## config.mk

```make
export PLATFORM = ihp-sg13g2
export DESIGN_NAME = wb_dest_pipe_flat
export DESIGN_NICKNAME = d
export VERILOG_FILES = /design/src/rtl/wb_dest_pipe_pkg.sv /design/src/rtl/wb_dest_pipe_if.sv /design/src/rtl/wb_dest_pipe_load_use_detect.sv /design/src/rtl/wb_dest_pipe.sv /design/src/flat_wrapper.sv
export SDC_FILE = /design/constraint.sdc
export NUM_CORES = 1
export LEC_CHECK = 0
export BUFFER_PORTS_ARGS = -buffer_cell sg13g2_buf_2
export CAP_MARGIN = 40
export CORE_UTILIZATION = 38
export CTS_CLUSTER_SIZE = 8
export DETAILED_ROUTE_END_ITERATION = 12
export PLACE_DENSITY = 0.73
export REMOVE_ABC_BUFFERS = 1
export SLEW_MARGIN = 15
export SYNTH_ARGS = -nofsm -noshare
export SYNTH_HDL_FRONTEND = slang
export SYNTH_SLANG_ARGS = --single-unit
```

## constraint.sdc

```tcl
create_clock -name clk_i -period 1.4 [get_ports clk_i]
set_input_delay 0.28 -clock clk_i [delete_from_list [all_inputs] [get_ports clk_i]]
set_output_delay 0.28 -clock clk_i [all_outputs]
set_load 0.02 [all_outputs]
```

## src/rtl/wb_dest_pipe_pkg.sv

```systemverilog
// Shared pipeline definitions: register-address width, the R0 constant,
// forwarding select codes and the packed layouts of the three stage registers.
package pipe_pkg;

    localparam int REG_ADDR_W = 5;

    typedef logic [REG_ADDR_W-1:0] reg_addr_t;

    localparam reg_addr_t ZERO_REG = 5'd0;

    typedef enum logic [1:0] {
        FWD_NONE = 2'b00,
        FWD_WB   = 2'b01,
        FWD_MEM  = 2'b10
    } fwd_sel_e;

    typedef struct packed {
        reg_addr_t rs;
        reg_addr_t rt;
        reg_addr_t rd;
        logic      reg_write;
        logic      mem_read;
    } id_ex_t;

    typedef struct packed {
        reg_addr_t rd;
        logic      reg_write;
        logic      mem_read;
    } ex_mem_t;

    typedef struct packed {
        reg_addr_t rd;
        logic      reg_write;
    } mem_wb_t;

    // R0 is hard-wired, so a write aimed at it is never tracked downstream.
    function automatic logic tracked_write(input logic reg_write, input reg_addr_t rd);
        return reg_write && (rd != ZERO_REG);
    endfunction

endpackage

```

## src/rtl/wb_dest_pipe_if.sv

```systemverilog
// Bundle of ID-stage inputs, hazard controls and stage-register outputs.
// The stall_cnt_o counter output exists only when WB_STALL_CNT_EN is defined.
interface wb_dest_pipe_if;

    logic [4:0]  IF_ID_RsAddr_i;
    logic [4:0]  IF_ID_RtAddr_i;
    logic        ID_RegWrite_i;
    logic        ID_MemRead_i;
    logic [4:0]  ID_RdAddr_i;
    logic        flush_i;
    logic        mem_ready_i;
    logic [4:0]  ID_EX_RsAddr_o;
    logic [4:0]  ID_EX_RtAddr_o;
    logic        EX_MEM_RegWrite_o;
    logic [4:0]  EX_MEM_RdAddr_o;
    logic        MEM_WB_RegWrite_o;
    logic [4:0]  MEM_WB_RdAddr_o;
    logic        stall_o;
    logic        freeze_o;
`ifdef WB_STALL_CNT_EN
    logic [15:0] stall_cnt_o;
`endif

    modport master (
`ifdef WB_STALL_CNT_EN
        input  stall_cnt_o,
`endif
        output IF_ID_RsAddr_i, IF_ID_RtAddr_i, ID_RegWrite_i, ID_MemRead_i,
               ID_RdAddr_i, flush_i, mem_ready_i,
        input  ID_EX_RsAddr_o, ID_EX_RtAddr_o, EX_MEM_RegWrite_o, EX_MEM_RdAddr_o,
               MEM_WB_RegWrite_o, MEM_WB_RdAddr_o, stall_o, freeze_o
    );

    modport slave (
`ifdef WB_STALL_CNT_EN
        output stall_cnt_o,
`endif
        input  IF_ID_RsAddr_i, IF_ID_RtAddr_i, ID_RegWrite_i, ID_MemRead_i,
               ID_RdAddr_i, flush_i, mem_ready_i,
        output ID_EX_RsAddr_o, ID_EX_RtAddr_o, EX_MEM_RegWrite_o, EX_MEM_RdAddr_o,
               MEM_WB_RegWrite_o, MEM_WB_RdAddr_o, stall_o, freeze_o
    );

endinterface

```

## src/rtl/wb_dest_pipe_load_use_detect.sv

```systemverilog
// Combinational load-use hazard check between the load in ID/EX and the
// source registers of the instruction currently in ID.
module load_use_detect
    import pipe_pkg::*;
(
    input  logic      i_id_ex_mem_read,
    input  reg_addr_t i_id_ex_rd,
    input  reg_addr_t i_if_id_rs,
    input  reg_addr_t i_if_id_rt,
    output logic      o_load_use
);

    logic w_rd_match;

    assign w_rd_match = (i_id_ex_rd == i_if_id_rs) || (i_id_ex_rd == i_if_id_rt);
    assign o_load_use = i_id_ex_mem_read && (i_id_ex_rd != ZERO_REG) && w_rd_match;

endmodule

```

## src/rtl/wb_dest_pipe.sv

```systemverilog
// Destination/source tracking registers for a 5-stage pipeline with load-use
// bubble insertion and memory-wait freeze. Optional stall counter: WB_STALL_CNT_EN.
module wb_dest_pipe
    import pipe_pkg::*;
(
    input  logic            clk_i,
    input  logic            rst_n_i,
    wb_dest_pipe_if.slave   bus
);

    id_ex_t  r_id_ex;
    ex_mem_t r_ex_mem;
    mem_wb_t r_mem_wb;

    logic    w_load_use;
    logic    w_freeze;
    logic    w_stall;
    id_ex_t  w_id_capture;

    load_use_detect u_load_use_detect (
        .i_id_ex_mem_read (r_id_ex.mem_read),
        .i_id_ex_rd       (r_id_ex.rd),
        .i_if_id_rs       (bus.IF_ID_RsAddr_i),
        .i_if_id_rt       (bus.IF_ID_RtAddr_i),
        .o_load_use       (w_load_use)
    );

    assign w_freeze = r_ex_mem.mem_read && !bus.mem_ready_i;
    assign w_stall  = w_freeze || w_load_use;

    always_comb begin
        w_id_capture.rs        = bus.IF_ID_RsAddr_i;
        w_id_capture.rt        = bus.IF_ID_RtAddr_i;
        w_id_capture.rd        = bus.ID_RdAddr_i;
        w_id_capture.reg_write = tracked_write(bus.ID_RegWrite_i, bus.ID_RdAddr_i);
        w_id_capture.mem_read  = bus.ID_MemRead_i;
    end

    // Freeze outranks everything; a flush or load-use only replaces the ID/EX entry.
    always_ff @(posedge clk_i or negedge rst_n_i) begin
        if (!rst_n_i) begin
            r_id_ex  <= '0;
            r_ex_mem <= '0;
            r_mem_wb <= '0;
        end else if (!w_freeze) begin
            if (bus.flush_i || w_load_use) begin
                r_id_ex <= '0;
            end else begin
                r_id_ex <= w_id_capture;
            end
            r_ex_mem.rd        <= r_id_ex.rd;
            r_ex_mem.reg_write <= tracked_write(r_id_ex.reg_write, r_id_ex.rd);
            r_ex_mem.mem_read  <= r_id_ex.mem_read;
            r_mem_wb.rd        <= r_ex_mem.rd;
            r_mem_wb.reg_write <= tracked_write(r_ex_mem.reg_write, r_ex_mem.rd);
        end
    end

`ifdef WB_STALL_CNT_EN
    logic [15:0] r_stall_cnt;

    always_ff @(posedge clk_i or negedge rst_n_i) begin
        if (!rst_n_i) begin
            r_stall_cnt <= 16'd0;
        end else if (w_stall && (r_stall_cnt != 16'hFFFF)) begin
            r_stall_cnt <= r_stall_cnt + 16'd1;
        end
    end

    assign bus.stall_cnt_o = r_stall_cnt;
`endif

    assign bus.ID_EX_RsAddr_o    = r_id_ex.rs;
    assign bus.ID_EX_RtAddr_o    = r_id_ex.rt;
    assign bus.EX_MEM_RegWrite_o = r_ex_mem.reg_write;
    assign bus.EX_MEM_RdAddr_o   = r_ex_mem.rd;
    assign bus.MEM_WB_RegWrite_o = r_mem_wb.reg_write;
    assign bus.MEM_WB_RdAddr_o   = r_mem_wb.rd;
    assign bus.stall_o           = w_stall;
    assign bus.freeze_o          = w_freeze;

endmodule

```

## src/flat_wrapper.sv

```systemverilog
// flat-port wrapper written by rule: the top's interface ports become plain ports
module wb_dest_pipe_flat import pipe_pkg::*;
  (clk_i, rst_n_i, bus_IF_ID_RsAddr_i, bus_IF_ID_RtAddr_i, bus_ID_RegWrite_i, bus_ID_MemRead_i, bus_ID_RdAddr_i, bus_flush_i, bus_mem_ready_i, bus_ID_EX_RsAddr_o, bus_ID_EX_RtAddr_o, bus_EX_MEM_RegWrite_o, bus_EX_MEM_RdAddr_o, bus_MEM_WB_RegWrite_o, bus_MEM_WB_RdAddr_o, bus_stall_o, bus_freeze_o);
  wb_dest_pipe_if bus_i ();
  input  logic clk_i;
  input  logic rst_n_i;
  input wire logic [$bits(bus_i.IF_ID_RsAddr_i)-1:0] bus_IF_ID_RsAddr_i;
  input wire logic [$bits(bus_i.IF_ID_RtAddr_i)-1:0] bus_IF_ID_RtAddr_i;
  input wire logic [$bits(bus_i.ID_RegWrite_i)-1:0] bus_ID_RegWrite_i;
  input wire logic [$bits(bus_i.ID_MemRead_i)-1:0] bus_ID_MemRead_i;
  input wire logic [$bits(bus_i.ID_RdAddr_i)-1:0] bus_ID_RdAddr_i;
  input wire logic [$bits(bus_i.flush_i)-1:0] bus_flush_i;
  input wire logic [$bits(bus_i.mem_ready_i)-1:0] bus_mem_ready_i;
  output wire logic [$bits(bus_i.ID_EX_RsAddr_o)-1:0] bus_ID_EX_RsAddr_o;
  output wire logic [$bits(bus_i.ID_EX_RtAddr_o)-1:0] bus_ID_EX_RtAddr_o;
  output wire logic [$bits(bus_i.EX_MEM_RegWrite_o)-1:0] bus_EX_MEM_RegWrite_o;
  output wire logic [$bits(bus_i.EX_MEM_RdAddr_o)-1:0] bus_EX_MEM_RdAddr_o;
  output wire logic [$bits(bus_i.MEM_WB_RegWrite_o)-1:0] bus_MEM_WB_RegWrite_o;
  output wire logic [$bits(bus_i.MEM_WB_RdAddr_o)-1:0] bus_MEM_WB_RdAddr_o;
  output wire logic [$bits(bus_i.stall_o)-1:0] bus_stall_o;
  output wire logic [$bits(bus_i.freeze_o)-1:0] bus_freeze_o;
  assign bus_i.IF_ID_RsAddr_i = bus_IF_ID_RsAddr_i;
  assign bus_i.IF_ID_RtAddr_i = bus_IF_ID_RtAddr_i;
  assign bus_i.ID_RegWrite_i = bus_ID_RegWrite_i;
  assign bus_i.ID_MemRead_i = bus_ID_MemRead_i;
  assign bus_i.ID_RdAddr_i = bus_ID_RdAddr_i;
  assign bus_i.flush_i = bus_flush_i;
  assign bus_i.mem_ready_i = bus_mem_ready_i;
  assign bus_ID_EX_RsAddr_o = bus_i.ID_EX_RsAddr_o;
  assign bus_ID_EX_RtAddr_o = bus_i.ID_EX_RtAddr_o;
  assign bus_EX_MEM_RegWrite_o = bus_i.EX_MEM_RegWrite_o;
  assign bus_EX_MEM_RdAddr_o = bus_i.EX_MEM_RdAddr_o;
  assign bus_MEM_WB_RegWrite_o = bus_i.MEM_WB_RegWrite_o;
  assign bus_MEM_WB_RdAddr_o = bus_i.MEM_WB_RdAddr_o;
  assign bus_stall_o = bus_i.stall_o;
  assign bus_freeze_o = bus_i.freeze_o;
  wb_dest_pipe u_core (.clk_i(clk_i), .rst_n_i(rst_n_i), .bus(bus_i));
endmodule
```

## ihp-sg13g2_excerpts/config.mk

```make
# From ihp-sg13g2/config.mk (excerpt)
# A value set with ?= is a default, which the design's own settings replace.
export DONT_USE_CELLS += \
sg13g2_lgcp_1 \
sg13g2_sighold \
sg13g2_slgcp_1 \
sg13g2_dfrbp_2
export MIN_ROUTING_LAYER    ?= Metal2
export MAX_ROUTING_LAYER    ?= Metal5
```

## ihp-sg13g2_excerpts/tech.lef

```lef
# From ihp-sg13g2/lef/sg13g2_tech.lef (excerpt)
LAYER Metal2
  TYPE ROUTING ;
  DIRECTION VERTICAL ;
  PITCH 0.48 ;
  WIDTH 0.20 ;
END Metal2
LAYER Metal3
  TYPE ROUTING ;
  DIRECTION HORIZONTAL ;
  PITCH 0.42 ;
  WIDTH 0.20 ;
END Metal3
LAYER Metal4
  TYPE ROUTING ;
  DIRECTION VERTICAL ;
  PITCH 0.48 ;
  WIDTH 0.20 ;
END Metal4
LAYER Metal5
  TYPE ROUTING ;
  DIRECTION HORIZONTAL ;
  PITCH 0.42 ;
  WIDTH 0.20 ;
END Metal5
# From ihp-sg13g2/lef/sg13g2_stdcell.lef (excerpt)
SITE CoreSite
  CLASS CORE ;
  SIZE 0.48 BY 3.78 ;
END CoreSite
```

## ihp-sg13g2_excerpts/setRC.tcl

```tcl
# From ihp-sg13g2/setRC.tcl (excerpt)
# kohm/um and pF/um, for estimates until the routed wires are extracted.
set_layer_rc -layer Metal2 -resistance 2.53519E-03 -capacitance 1.69121E-04
set_layer_rc -layer Metal3 -resistance 1.54329E-03 -capacitance 1.82832E-04
set_layer_rc -layer Metal4 -resistance 6.31424E-04 -capacitance 1.66454E-04
set_layer_rc -layer Metal5 -resistance 6.84051E-04 -capacitance 8.57431E-05
set_wire_rc -signal -resistance 2.07259E-03 -capacitance 1.73072E-04
set_wire_rc -clock -resistance 2.48603E-03 -capacitance 1.44812E-04
```

## ihp-sg13g2_excerpts/cells.lib

```liberty
/* An excerpt, not the whole library; the values are those that the flow read. It holds, for a
   selection of cell families, the type with the most total area after synthesis of run 1. Some
   cells of the worst setup path after synthesis of run 1 are included. Delay tables are given for
   some arcs of that path, cut to the rows and columns near its slews and loads. Where several
   tables fit an arc's edges, the slowest sets its delay; tables that set no delay on this path are
   left out. Everything else is left out. */
/* ihp-sg13g2/lib/sg13g2_stdcell_typ_1p20V_25C.lib */
library (sg13g2_stdcell_typ_1p20V_25C) {
  delay_model : table_lookup;
  capacitive_load_unit (1,pf);
  leakage_power_unit : "1pW";
  time_unit : "1ns";
  voltage_unit : "1V";
  nom_temperature : 25;
  nom_voltage : 1.2;
  operating_conditions (sg13g2_stdcell_typ_1p20V_25C) {
    process : 1;
    temperature : 25;
    voltage : 1.2;
  }
  lu_table_template (TIMING_DELAY_7x7ds1) {
    variable_1 : input_net_transition;
    variable_2 : total_output_net_capacitance;
  }
  cell (sg13g2_a22oi_1) {
    area : 10.8486;
    pin (Y) {
      direction : "output";
      function : "!((A1*A2)+(B1*B2))";
      timing () {
        related_pin : "B1";
        timing_sense : negative_unate;
        timing_type : combinational;
        when : "(A1 * !A2)";
        cell_fall (TIMING_DELAY_7x7ds1) {
          index_1 ("0.0186, 0.0966, 0.174");
          index_2 ("0.001, 0.0234, 0.039");
          values ( \
            "0.0392895, 0.132523, 0.196442", \
            "0.0650739, 0.169775, 0.234439", \
            "0.0807496, 0.201356, 0.269038" \
          );
        }
      }
    }
    pin (A1) {
      direction : "input";
      capacitance : 0.00310361;
    }
    pin (A2) {
      direction : "input";
      capacitance : 0.00309569;
    }
    pin (B1) {
      direction : "input";
      capacitance : 0.00303787;
    }
    pin (B2) {
      direction : "input";
      capacitance : 0.00301539;
    }
  }
  cell (sg13g2_buf_1) {
    area : 7.2576;
    cell_leakage_power : 110.317;
    pin (X) {
      direction : "output";
      function : "A";
    }
    pin (A) {
      direction : "input";
      capacitance : 0.00226339;
    }
  }
  cell (sg13g2_dfrbpq_1) {
    area : 48.9888;
    cell_leakage_power : 510.516;
    pin (Q) {
      direction : "output";
      function : "IQ";
    }
    pin (CLK) {
      direction : "input";
      capacitance : 0.00276968;
    }
    pin (D) {
      direction : "input";
      capacitance : 0.00141962;
    }
    pin (RESET_B) {
      direction : "input";
      capacitance : 0.00508666;
    }
    ff (IQ,IQN) {
      clear : "RESET_B'";
      clocked_on : "CLK";
      next_state : "D";
    }
  }
  cell (sg13g2_mux2_1) {
    area : 18.144;
    cell_leakage_power : 246.339;
    pin (X) {
      direction : "output";
      function : "(!S*A0)+(S*A1)";
    }
    pin (A0) {
      direction : "input";
      capacitance : 0.00278055;
    }
    pin (A1) {
      direction : "input";
      capacitance : 0.00288461;
    }
    pin (S) {
      direction : "input";
      capacitance : 0.00505031;
    }
  }
  cell (sg13g2_nand3b_1) {
    area : 12.7008;
    cell_leakage_power : 134.524;
    pin (Y) {
      direction : "output";
      function : "!(!A_N*B*C)";
    }
    pin (A_N) {
      direction : "input";
      capacitance : 0.00222256;
    }
    pin (B) {
      direction : "input";
      capacitance : 0.00297309;
    }
    pin (C) {
      direction : "input";
      capacitance : 0.00298984;
    }
  }
  cell (sg13g2_nor3_2) {
    area : 16.3296;
    pin (Y) {
      direction : "output";
      function : "!(A+B+C)";
      timing () {
        related_pin : "A";
        timing_sense : negative_unate;
        timing_type : combinational;
        cell_rise (TIMING_DELAY_7x7ds1) {
          index_1 ("0.0186, 0.0966");
          index_2 ("0.001, 0.0468");
          values ( \
            "0.0698204, 0.274513", \
            "0.0948904, 0.301871" \
          );
        }
      }
    }
    pin (A) {
      direction : "input";
      capacitance : 0.00575969;
    }
    pin (B) {
      direction : "input";
      capacitance : 0.0057518;
    }
    pin (C) {
      direction : "input";
      capacitance : 0.00557185;
    }
  }
  cell (sg13g2_o21ai_1) {
    area : 9.072;
    cell_leakage_power : 126.64;
    pin (Y) {
      direction : "output";
      function : "!((A1+A2)*B1)";
      timing () {
        related_pin : "A1";
        timing_sense : negative_unate;
        timing_type : combinational;
        cell_rise (TIMING_DELAY_7x7ds1) {
          index_1 ("0.0186, 0.0966, 0.174");
          index_2 ("0.001, 0.0234");
          values ( \
            "0.0668415, 0.223627", \
            "0.0953483, 0.256032", \
            "0.113884, 0.283765" \
          );
        }
      }
    }
    pin (A1) {
      direction : "input";
      capacitance : 0.00337155;
    }
    pin (A2) {
      direction : "input";
      capacitance : 0.0033406;
    }
    pin (B1) {
      direction : "input";
      capacitance : 0.00320963;
    }
  }
  cell (sg13g2_xor2_1) {
    area : 14.5152;
    pin (X) {
      direction : "output";
      function : "(A^B)";
      timing () {
        related_pin : "A";
        timing_sense : positive_unate;
        timing_type : combinational;
        when : "!B";
        cell_fall (TIMING_DELAY_7x7ds1) {
          index_1 ("0.0186, 0.0966");
          index_2 ("0.001, 0.0234");
          values ( \
            "0.0876569, 0.14919", \
            "0.116582, 0.179129" \
          );
        }
      }
    }
    pin (A) {
      direction : "input";
      capacitance : 0.00574527;
    }
    pin (B) {
      direction : "input";
      capacitance : 0.00513561;
    }
  }
}
```

# --- After elaboration in Yosys (flattened, before gate mapping) ---
# Cells that the tools add are included.
op_classes:
  eq_ne: 2
  mux: 1
  reduce_logical: 13
op_table:
  columns: ["operator", "count"]
  rows:
  - ["17-bit 2-to-1 mux", 1]
  - ["5-bit nonzero test", 3]
  - ["5-bit equality test", 2]
  - ["1-bit logical AND", 6]
  - ["1-bit logical OR", 3]
  - ["1-bit zero test", 1]
word_totals:
  register_bits: 30
  in_bits: 21
  out_inout_bits: 24
  word_cells: 26

# --- Logic depth before layout (Yosys ltp) ---
# Gate-level depths: netlist of run 1.
depth:
  depth_word: 5
  ltp_mapped: 6

# --- By module ---
# Synthesis of run 1 repeated with hierarchy kept, for this count alone.
hier_totals:
  hier_cells: 142
  area_unflattened_um2: 2585.5
by_module_without_submodules:
  columns: ["module", "instances", "cells_per_inst", "area_each_um2"]
  rows:
  - ["wb_dest_pipe", 1, 125, 2356.9]
  - ["load_use_detect", 1, 17, 228.6]

# --- Worst setup path before layout of run 1 ---
# Ideal clock, no wire load.
synth_timing:
  path_kind: "input-to-output"
  start: "input port bus_IF_ID_RsAddr_i[0]"
  end: "output port bus_stall_o"
  arrival_time_ps: 785
  setup_slack_ps: 335
  path_stages: 4
  path_buffers: 0
  cell_sequence: "xor2_1 nor3_2 a22oi_1 o21ai_1"
synth_between:
  elab_chain_cells: 4
synth_rtl:
  columns: ["item", "line_no", "rtl"]
  rows:
  - ["from (decl)", "flat_wrapper.sv:7", "input wire logic [$bits(bus_i.IF_ID_RsAddr_i)-1:0] bus_IF_ID_RsAddr_i;"]
  - ["5-bit equality test", "wb_dest_pipe_load_use_detect.sv:15", "assign w_rd_match = (i_id_ex_rd == i_if_id_rs) || (i_id_ex_rd == i_if_id_rt);"]
  - ["1-bit logical OR", "wb_dest_pipe_load_use_detect.sv:15", null]
  - ["1-bit logical AND", "wb_dest_pipe_load_use_detect.sv:16", "assign o_load_use = i_id_ex_mem_read && (i_id_ex_rd != ZERO_REG) && w_rd_match;"]
  - ["1-bit logical OR", "wb_dest_pipe.sv:29", "assign w_stall = w_freeze || w_load_use;"]
  - ["to (decl)", "flat_wrapper.sv:20", "output wire logic [$bits(bus_i.stall_o)-1:0] bus_stall_o;"]
# No other way between the ends.

# --- Worst setup path in the final report of run 1 ---
layout_timing:
  start: "register u_core.r_id_ex[6] in the netlist's numbering"
  end: "output port bus_stall_o"
layout_between:
  elab_chain_cells: 4
  elab_cells_between_ends: 7
  cone_classes: "2 x eq/ne; 5 x reduce/logical"
layout_rtl:
  columns: ["item", "line_no", "rtl"]
  rows:
  - ["from (decl)", "wb_dest_pipe.sv:11", "id_ex_t r_id_ex;"]
  - ["from (signal assigned)", "wb_dest_pipe.sv:49", "r_id_ex <= w_id_capture;"]
  - ["5-bit equality test or 5-bit nonzero test (tied branches)", "wb_dest_pipe_load_use_detect.sv:15, wb_dest_pipe_load_use_detect.sv:16", null]
  - ["1-bit logical OR or 1-bit logical AND (tied branches)", "wb_dest_pipe_load_use_detect.sv:15, wb_dest_pipe_load_use_detect.sv:16", null]
  - ["1-bit logical AND (*)", "wb_dest_pipe_load_use_detect.sv:16", null]
  - ["1-bit logical OR (*)", "wb_dest_pipe.sv:29", null]
# Mark *: on every way between the ends. The rest lies on a longest branch, timed or not.

# --- The excerpt's cells in the synthesized netlist of run 1 ---
synth_cell_usage:
  columns: ["cell", "count", "area_um2"]
  rows:
  - ["dfrbpq_1", 30, 1469.7]
  - ["nand3b_1", 16, 203.2]
  - ["o21ai_1", 22, 199.6]
  - ["mux2_1", 9, 163.3]
  - ["buf_1", 20, 145.2]
  - ["xor2_1", 10, 145.2]
  - ["nor3_2", 2, 32.7]
  - ["a22oi_1", 1, 10.8]
  - ["types not in the excerpt (13)", 35, 333.8]
  - ["total", 145, 2703.4]

# --- Cell delays on the worst setup path before layout of run 1 ---
# Ideal clock, no wire load.
synth_launch:
  path_kind: "input-to-output"
  port_arrival_ns: 0.2800
synth_path_arcs:
  columns: ["cell", "pins", "edge_in_out", "in_slew_ns", "fanout", "load_pF", "arc_delay_ns", "t_out_ns"]
  rows:
  - ["xor2_1", "A -> X", "fall -> fall", 0.0000, 1, 0.0058, 0.0940, 0.3740]
  - ["nor3_2", "A -> Y", "fall -> rise", 0.0656, 1, 0.0032, 0.0947, 0.4687]
  - ["a22oi_1", "B1 -> Y", "rise -> fall", 0.0632, 2, 0.0091, 0.0902, 0.5589]
  - ["o21ai_1", "A1 -> Y", "fall -> rise", 0.0837, 1, 0.0200, 0.2264, 0.7853]
synth_path_end:
  arrival_time_ns: 0.7853
  t_required_ns: 1.1200
  setup_slack_ns: 0.3347

==> flow_summary.ini, run 1 <==
[floorplan]
core_area_um2 = 6668
effective_utilization_at_floorplan = 0.4054
num_io_pins = 45
full_die_area_um2 = 14240
die_height_um = 119.3
taps = 0
fp-row-count = 21
chipWidth_um = 119.3

[critical_path]
regToRegEndpoint = u_core.r_id_ex[4]
critPathTopFamily = flip-flops
timing.critical_path.cells = xor2_1 > nor3_2 > a22oi_1 > o21ai_1 > buf_2
startpoint = u_core.r_id_ex[6]
critPathSlowestCell = sg13g2_dfrbpq_1
path_depth = 5
critPathLaunchType = register
cp-end-kind = primary output
setup.worst_path.class = reg2out
cp_data_arrival_time_ns = 1.03
r2r.worst_path.cells = 6
setup.worst_path.end = bus_stall_o
path_buf_inv = 1
max_stage_delay_ns = 0.23
ff2ff_setup_slack_ns = 0.33
reg2reg_from = u_core.r_id_ex[6]
crit_required_ns = 1.12
path_max_fanout = 5

[sta]
drv_fanout = 0
fmaxAchievable_ghz = 0.7643
finalClockSkew_ns = 0.002142
finalSetupViolCount = 0
rsz0062_at_grt = no
min_period_ns = 1.308
final.period_utilization = 0.9345
timing.final.ws_setup_ns = 0.09167
worst_margin_pin_slew_ns = 0.2163
max-slew-margin-rel = 0.9137
maxSlewViolCount = 0
finalHoldViolations = 0

[routing]
detail_route.first_pass.iterations = 4
detail_route.drc_violations = 0
average_detailed_routed_wire_length_per_instance_um = 25.57
wire_length_after_detailed_routing_um = 5063
vias = 1079
first_iter_violations = 50
via_per_inst = 5.449
route.antenna.remaining_nets = 0

[cts]
clock_sink_count = 30
cts_max_path_buffers = 2
cts_made_buffers = 9
clockRootBuffer = sg13g2_buf_4
ctsHtreeMaxLevel = 3
clk_latency_ns = 0.22
cts_resized = 0
cts_tree = done
cts_setup_buffers = 0
post_cts_hold_buffer_count = 0
clkTransAtPathRegs_ns = 0.04

[yosys]
yosysSeqAreaShare = 0.5436
top_flip_flop_cell_by_instance_count_after_synthesis = sg13g2_dfrbpq_1
synth.ff_latch_count = 30
largest_area_contributor_in_the_synthesized_netlist = sg13g2_dfrbpq_1
synth.top_cells.by_count = sg13g2_dfrbpq_1 (30), sg13g2_o21ai_1 (22), sg13g2_buf_1 (20), sg13g2_nand2_1 (20), sg13g2_nand3b_1 (16)
netlist_top_cells_area = sg13g2_dfrbpq_1 (54%), sg13g2_nand3b_1 (7.5%), sg13g2_o21ai_1 (7.4%)
synth_top_area_frac = 0.5436
syn-mean-instance-area_um2 = 18.64
synth_cell_type_count = 21
post-synth-top-count-cell = sg13g2_dfrbpq_1
synth.yosys.warnings = 1
synth_area_um2 = 2703
netlist_instances = 145

[run]
drv.max_cap_violation_count = 0

[grt]
globalRouteOverflowTotal = 0
via_count_of_the_first_global_routing_pass = 1135
largest_net_degree_at_the_start_of_global_routing = 9
antenna_found_initial = 0
grt_pass1_wl_um = 7588
gr-usage-all-layers = 0.05043

[place]
placed_area_um2 = 3092
detailedPlacementHpwl_um = 4137
routabilityCongestion = 0.4918
io_buffer_count = 44
dp_worst_setup_slack_ns = 0.2046

[power_and_ir_drop]
cell_internal_pwr_mw = 1.683
share_clk_of_total_power = 0.209
power_switching_mw = 0.4100
power_leakage_nw = 228.5
swShare = 0.1959
irDropWorstVdd_uv = 2668
power_density_nw_per_um2 = 645.9
gate_power_share = 0.152
sequentialPowerShare = 0.639

[run_status]
result_of_the_run = finished clean

[finish]
layout.nets = 219
post_route_cells_drive_above_1_share = 0.3333
syn2layout_area_growth_pct = 19.87
finish.instance_area_um2 = 3241
antennaDiodeCount = 0

[min_path]
timing.hold.worst.class = in2reg
-- worst register-to-register path: cells and delay by family, from the launching register on --
family | cells | stage delay, ns
DFF | 1 | 0.23
xor gates and xnor gates | 1 | 0.13
buffers and inverters | 1 | 0.15
and+or+nand+nor | 2 | 0.25
AOI/OAI and AO/OA | 2 | 0.19
-- routing by layer --
| metal | wire [um] | track usage | share of wire |
|---|---|---|---|
| Metal2 | 2780 | 0.1278 | 0.55 |
| Metal3 | 2154 | 0.07954 | 0.43 |
| Metal4 | 128 | 0 | 0.025 |
| Metal5 | 0 | 0 | 0 |
-- stage by stage --
stage          TNS [ns]  utilization  cells  total power, mW  hold WS [ns]
3_3_place_gp          0       0.4637    187            1.663        0.2714
6_report              0       0.4860    198            2.093        0.2397
4_1_cts               0       0.4849    198            2.111        0.2327
2_1_floorplan    -2.347            -    123            1.513        0.2623
3_5_place_dp          0       0.4637    187            1.670        0.2796
5_1_grt               0       0.4860    198            2.183        0.2279
-- layout make-up --
class	count	area [um2]
clock buffers	9	130.6
clock inverters	2	10.89
fillers	408	3427
inverters	1	5.443
multi-input cells	92	1054
flip-flops and latches	30	1473
repair buffers	64	566.1
-- state kept, by name (all words and copies together), names as in the netlist --
signal	cells
u_core.bus.EX_MEM_RdAddr_o	5
u_core.bus.EX_MEM_RegWrite_o	1
u_core.bus.ID_EX_RsAddr_o	5
u_core.bus.ID_EX_RtAddr_o	5
u_core.bus.MEM_WB_RdAddr_o	5
u_core.bus.MEM_WB_RegWrite_o	1
u_core.r_ex_mem	1
u_core.r_id_ex	7
-- logic make-up (layout without fill, tap and decap cells) --
group | count (synthesis) | in the layout | share of synthesized area
buffers and inverters | 23 | 76 | 0.06779
AND/OR/NAND/NOR | 49 | 49 | 0.1893
multiplexers | 10 | 10 | 0.06779
AO/OA/AOI/OAI | 23 | 23 | 0.07784
XOR/XNOR | 10 | 10 | 0.05369
flip-flops | 30 | 30 | 0.5436
-- worst min-delay path by stage --
stage,start,end,slack (ns),depth (start not counted)
3_5_place_dp,u_core.bus.ID_EX_RsAddr_o[3],u_core.bus.ID_EX_RsAddr_o[3],0.28,2
2_1_floorplan,u_core.r_id_ex[1],u_core.r_id_ex[1],0.26,2
6_report,bus_ID_MemRead_i,u_core.r_id_ex[0],0.24,3
3_3_place_gp,u_core.r_id_ex[1],u_core.r_id_ex[1],0.27,2
5_1_grt,bus_ID_RdAddr_i[4],u_core.r_id_ex[6],0.23,3
4_1_cts,bus_ID_MemRead_i,u_core.r_id_ex[0],0.23,3
-- power groups by stage --
| stage | sequential [mW] | combinational [mW] | clock (mW) |
|---|---|---|---|
| after floorplan | 1.38 | 0.131 | 0 |
| after global placement | 1.35 | 0.316 | 0 |
| after detailed placement | 1.35 | 0.320 | 0 |
| after CTS | 1.34 | 0.321 | 0.452 |
| after global routing | 1.35 | 0.343 | 0.491 |
| final | 1.34 | 0.318 | 0.438 |
-- placed cells by master (no fill, tap or decap), drive strengths merged --
cell	count
buf	73
dfrbpq	30
o21ai	22
nand2	20
nand3b	16
xor2	10
mux2	10
inv	3
nand2b	3
nor2	3
nor3	2
or4	2
a22oi	1
nor4	1
nor2b	1
or3	1
No activity file was read; power rests on OpenSTA's default activity.
==> run 2, diff against run 1 <==
--- a/config.mk
+++ b/config.mk
@@ -7,6 +7,7 @@
 export LEC_CHECK = 0
 export BUFFER_PORTS_ARGS = -buffer_cell sg13g2_buf_2
 export CAP_MARGIN = 40
+export CORE_ASPECT_RATIO = 0.75
 export CORE_UTILIZATION = 38
 export CTS_CLUSTER_SIZE = 8
 export DETAILED_ROUTE_END_ITERATION = 12
==> flow_summary.ini, run 2 (synthesized netlist as in run 1, its figures left out) <==
[cts]
clock_sink_count = 30
clk_latency_ns = 0.22
ctsHtreeMaxLevel = 3
post_cts_hold_buffer_count = 0
clockRootBuffer = sg13g2_buf_4
clkTransAtPathRegs_ns = 0.04
cts_max_path_buffers = 2
cts_made_buffers = 9
cts_tree = done

[sta]
timing.final.ws_setup_ns = 0.09987
rsz0062_at_grt = no
finalClockSkew_ns = 0.003971
min_period_ns = 1.300
finalSetupViolCount = 0
worst_margin_pin_slew_ns = 0.2043
drv_fanout = 0
finalHoldViolations = 0
max-slew-margin-rel = 0.9185
maxSlewViolCount = 0
fmaxAchievable_ghz = 0.7692
final.period_utilization = 0.9287

[place]
place.detailed.instances = 184
io_buffer_count = 44
placed_area_um2 = 3054
detailedPlacementHpwl_um = 3891
dp_worst_setup_slack_ns = 0.1844
routabilityCongestion = 0.5282

[min_path]
timing.hold.worst.class = in2reg
timing.hold.worst_path_depth = 3
min_delay_worst_endpoint = u_core.r_id_ex[0]
hold_path_startpoint = bus_ID_MemRead_i

[critical_path]
path_max_fanout = 5
critPathLaunchType = register
max_stage_delay_ns = 0.24
r2r.worst_path.cells = 6
reg2reg_from = u_core.r_id_ex[5]
timing.critical_path.cells = xor2_1 > nor2_1 > a22oi_1 > o21ai_1 > buf_2
ff2ff_setup_slack_ns = 0.30
cp-end-kind = primary output
setup.worst_path.class = reg2out
crit_required_ns = 1.12
regToRegEndpoint = u_core.r_id_ex[6]
cp_data_arrival_time_ns = 1.02
critPathSlowestCell = sg13g2_dfrbpq_1

[floorplan]
fp-row-count = 18
core_area_um2 = 6597
full_die_area_um2 = 14300
taps = 0
chipWidth_um = 132.4
die_height_um = 108.0
effective_utilization_at_floorplan = 0.4098
num_io_pins = 45

[finish]
post_route_cells_drive_above_1_share = 0.3436
largest_register_ff_count = 7
max_flop_register = u_core.r_id_ex
finish.instance_area_um2 = 3206
layout.nets = 216
antennaDiodeCount = 0
fin_cells = 195
layout.cells.most_common = sg13g2_buf_2
postLayoutCoreUtil = 0.4860
syn2layout_area_growth_pct = 18.59
final_cell_mix = sg13g2_buf_2 (47), sg13g2_dfrbpq_1 (26), sg13g2_o21ai_1 (22)

[routing]
average_detailed_routed_wire_length_per_instance_um = 25.25
detail_route.first_pass.iterations = 5
vias = 1102
route.antenna.remaining_nets = 0
wire_length_after_detailed_routing_um = 4924
via_per_inst = 5.651
first_iter_violations = 41
detail_route.drc_violations = 0

[grt]
largest_net_degree_at_the_start_of_global_routing = 9
most_utilized_layer_in_the_global_route_result = Metal2
grt_use_metal3 = 0.09763
grt_pass1_wl_um = 7833
use_metal2 = 0.1027
gr-usage-all-layers = 0.05048
grt_use_metal4 = 0.001605
antenna_found_initial = 0
globalRouteOverflowTotal = 0
via_count_of_the_first_global_routing_pass = 1233

[power_and_ir_drop]
gate_power_share = 0.149
power_switching_mw = 0.4141
power_leakage_nw = 227.6
share_clk_of_total_power = 0.211
swShare = 0.1979
irDropWorstVdd_uv = 4902
cell_internal_pwr_mw = 1.678
power_density_nw_per_um2 = 652.7
sequentialPowerShare = 0.640

[run]
drv.max_cap_violation_count = 0

[run_status]
result_of_the_run = finished clean
## run 2: cell types whose count changed in the layout (fill, tap and decap cells not counted), sizes merged
cell,before,now
buf,73,70
## run 2: per-layer routing
metal / part of all wire / routed length, um
Metal2: 0.45 / 2220
Metal3: 0.53 / 2633
Metal4: 0.014 / 70
Metal5: 0 / 0
## run 2: power groups by stage
stage,Combinational [mW],Sequential (mW),Clock (mW)
CTS,0.314,1.34,0.450
finish,0.311,1.34,0.442
floorplan,0.131,1.38,0
detailed placement,0.313,1.35,0
global route,0.343,1.35,0.492
global placement,0.310,1.35,0
## run 2: layout make-up
type                            count  area [um2]
Clock buffer                        9       130.6
Clock inverter                      2       10.89
Fill cell                         396        3391
Inverter                            1       5.443
Multi-Input combinational cell     92        1054
Sequential cell                    30        1477
Timing Repair Buffer               61       528.0
## run 2: worst max-delay path by stage
stage	startpoint	to	slack, ns	depth (start not counted)
2_1_floorplan	bus_mem_ready_i	u_core.bus.EX_MEM_RdAddr_o[1]	-0.15	3
3_3_place_gp	bus_IF_ID_RsAddr_i[0]	bus_stall_o	0.21	6
3_5_place_dp	bus_IF_ID_RsAddr_i[0]	u_core.bus.ID_EX_RsAddr_o[4]	0.18	7
4_1_cts	u_core.r_id_ex[6]	bus_stall_o	0.03	5
5_1_grt	u_core.r_id_ex[5]	bus_stall_o	0.003	5
6_report	u_core.r_id_ex[5]	bus_stall_o	0.1	5
## run 2: metrics by stage
step | power (mW) | TNS (ns) | hold WS (ns)
2_1_floorplan | 1.513 | -2.347 | 0.2623
4_1_cts | 2.102 | 0 | 0.2345
5_1_grt | 2.185 | 0 | 0.2377
3_5_place_dp | 1.661 | 0 | 0.2765
3_3_place_gp | 1.658 | 0 | 0.2732
6_report | 2.093 | 0 | 0.2443
## run 2: worst max-delay path, delay by kind of cell, from the launching register on
family | cells | cell delay, ns
buffers and inverters | 1 | 0.12
XOR/XNOR | 1 | 0.13
AO/OA/AOI/OAI | 2 | 0.23
AND/OR/NAND/NOR | 1 | 0.10
flip-flops | 1 | 0.24
## run 2: repair_timing
item,CTS,global route
setup endpoints to repair,0,1
setup buffers,0,0
gates resized for setup,0,5
==> run 3, diff against run 2 <==
--- a/config.mk
+++ b/config.mk
@@ -8,10 +8,10 @@
 export BUFFER_PORTS_ARGS = -buffer_cell sg13g2_buf_2
 export CAP_MARGIN = 40
 export CORE_ASPECT_RATIO = 0.75
-export CORE_UTILIZATION = 38
+export CORE_UTILIZATION = 45
 export CTS_CLUSTER_SIZE = 8
 export DETAILED_ROUTE_END_ITERATION = 12
-export PLACE_DENSITY = 0.73
+export PLACE_DENSITY = 0.83
 export REMOVE_ABC_BUFFERS = 1
 export SLEW_MARGIN = 15
 export SYNTH_ARGS = -nofsm -noshare
==> flow_summary.ini, run 3 (synthesized netlist as in run 1, its figures left out) <==
[critical_path]
cp-end-kind = primary output
crit_required_ns = 1.12
cp_data_arrival_time_ns = 1.01
timing.critical_path.cells = xor2_1 > nor3_2 > a22oi_1 > o21ai_1 > buf_2
r2r.worst_path.cells = 7
critPathSlowestCell = sg13g2_dfrbpq_2
setup.worst_path.class = reg2out
critPathLaunchType = register
max_stage_delay_ns = 0.23
path_max_fanout = 5

[place]
routabilityCongestion = 0.5239
detailedPlacementHpwl_um = 4136
io_buffer_count = 44
placed_area_um2 = 3050
place.detailed.instances = 184

[grt]
antenna_found_initial = 0
largest_net_degree_at_the_start_of_global_routing = 9
gr-usage-all-layers = 0.06070
grt_pass1_wl_um = 8380
globalRouteOverflowTotal = 0
via_count_of_the_first_global_routing_pass = 1224

[finish]
fin_cells = 196
layout.nets = 217
largest_register_ff_count = 7
syn2layout_area_growth_pct = 18.59
final_cell_mix = sg13g2_buf_2 (45), sg13g2_dfrbpq_1 (26), sg13g2_o21ai_1 (22)
layout.cells.most_common = sg13g2_buf_2
max_flop_register = u_core.r_id_ex
antennaDiodeCount = 0
post_route_cells_drive_above_1_share = 0.3265
finish.instance_area_um2 = 3206

[floorplan]
full_die_area_um2 = 12710
chipWidth_um = 124.5
core_area_um2 = 5706
fp-row-count = 17
taps = 0
die_height_um = 102.1
num_io_pins = 45
effective_utilization_at_floorplan = 0.4738

[sta]
finalHoldViolations = 0
fmaxAchievable_ghz = 0.7750
fin_hold_ws_ns = 0.2474
fin_setup_tns_ns = 0
final.period_utilization = 0.9217
worst_margin_pin_slew_ns = 0.2152
min_period_ns = 1.290
drv_fanout = 0
maxSlewViolCount = 0
finalClockSkew_ns = 0.003112
finalSetupViolCount = 0
max-slew-margin-rel = 0.9142

[routing]
via_per_inst = 5.872
route.antenna.remaining_nets = 0
average_detailed_routed_wire_length_per_instance_um = 26.41
wire_length_after_detailed_routing_um = 5177
vias = 1151
detail_route.drc_violations = 0
first_iter_violations = 67
detail_route.first_pass.iterations = 4

[cts]
clockRootBuffer = sg13g2_buf_4
clk_latency_ns = 0.21
cts_max_path_buffers = 2
clkTransAtPathRegs_ns = 0.04
clock_sink_count = 30
cts_made_buffers = 9
ctsHtreeMaxLevel = 3
cts_tree = done

[min_path]
timing.hold.worst_path_depth = 3
timing.hold.worst.class = in2reg

[run]
drv.max_cap_violation_count = 0

[run_status]
result_of_the_run = finished clean

[power_and_ir_drop]
totalPowerFinal_mw = 2.089
irDropWorstVdd_uv = 5448
power_leakage_nw = 175.7
power_density_nw_per_um2 = 651.6
[run 3: changes by cell type in the layout (fill, tap and decap cells not counted), sizes merged]
cell	delta
buf	+1
[run 3: layout make-up]
class / count / area (um2)
Clock buffer: 9 / 130.6
Timing Repair Buffer: 62 / 531.6
Inverter: 1 / 5.443
Multi-Input combinational cell: 92 / 1051
Sequential cell: 30 / 1477
Fill cell: 315 / 2500
Clock inverter: 2 / 10.89
[run 3: worst paths after layout]
path                                              start                           end  slack (ns)
min in group asynchronous                       rst_n_i             u_core.r_id_ex[0]        0.29
max reg2reg                           u_core.r_id_ex[4]             u_core.r_id_ex[4]        0.22
min                                    bus_ID_MemRead_i             u_core.r_id_ex[0]        0.25
max in group asynchronous                       rst_n_i  u_core.bus.EX_MEM_RegWrite_o        0.82
min reg2reg                u_core.bus.ID_EX_RsAddr_o[1]  u_core.bus.ID_EX_RsAddr_o[1]        0.28
max                                   u_core.r_id_ex[4]                   bus_stall_o        0.11
[run 3: power breakdown]
| group | internal (mW) | switching, mW |
|---|---|---|
| clock network | 0.239 | 0.197 |
| logic | 0.148 | 0.164 |
| registers | 1.29 | 0.0508 |
[run 3: repair_timing]
action,CTS,global route
hold buffers,0,0
resized for setup,0,4
setup buffers,0,1
hold endpoints to repair,0,0
endpoints found under the setup margin,0,1
[run 3: worst max-delay path: cells and delay by family (launching register included)]
family                 cells  cell delay [ns]
XOR/XNOR                   1             0.13
AO/OA/AOI/OAI              2             0.22
AND/OR/NAND/NOR            1             0.11
buffers and inverters      1             0.12
flip-flops                 1             0.23
[run 3: stage by stage]
step | setup slack [ns] | util
6_report | 0.1097 | 0.5618
3_3_place_gp | 0.2110 | 0.5345
3_5_place_dp | 0.1714 | 0.5345
4_1_cts | 0.01687 | 0.5593
5_1_grt | -0.0004065 | 0.5618
2_1_floorplan | -0.1473 | -
[run 3: routing by layer]
layer | track usage | up-vias | wire, um
Metal5 | 0 | - | 0
Metal4 | 0 | 0 | 142
Metal3 | 0.09770 | 36 | 2328
Metal2 | 0.1518 | 504 | 2705
Metal1 | - | 611 | -
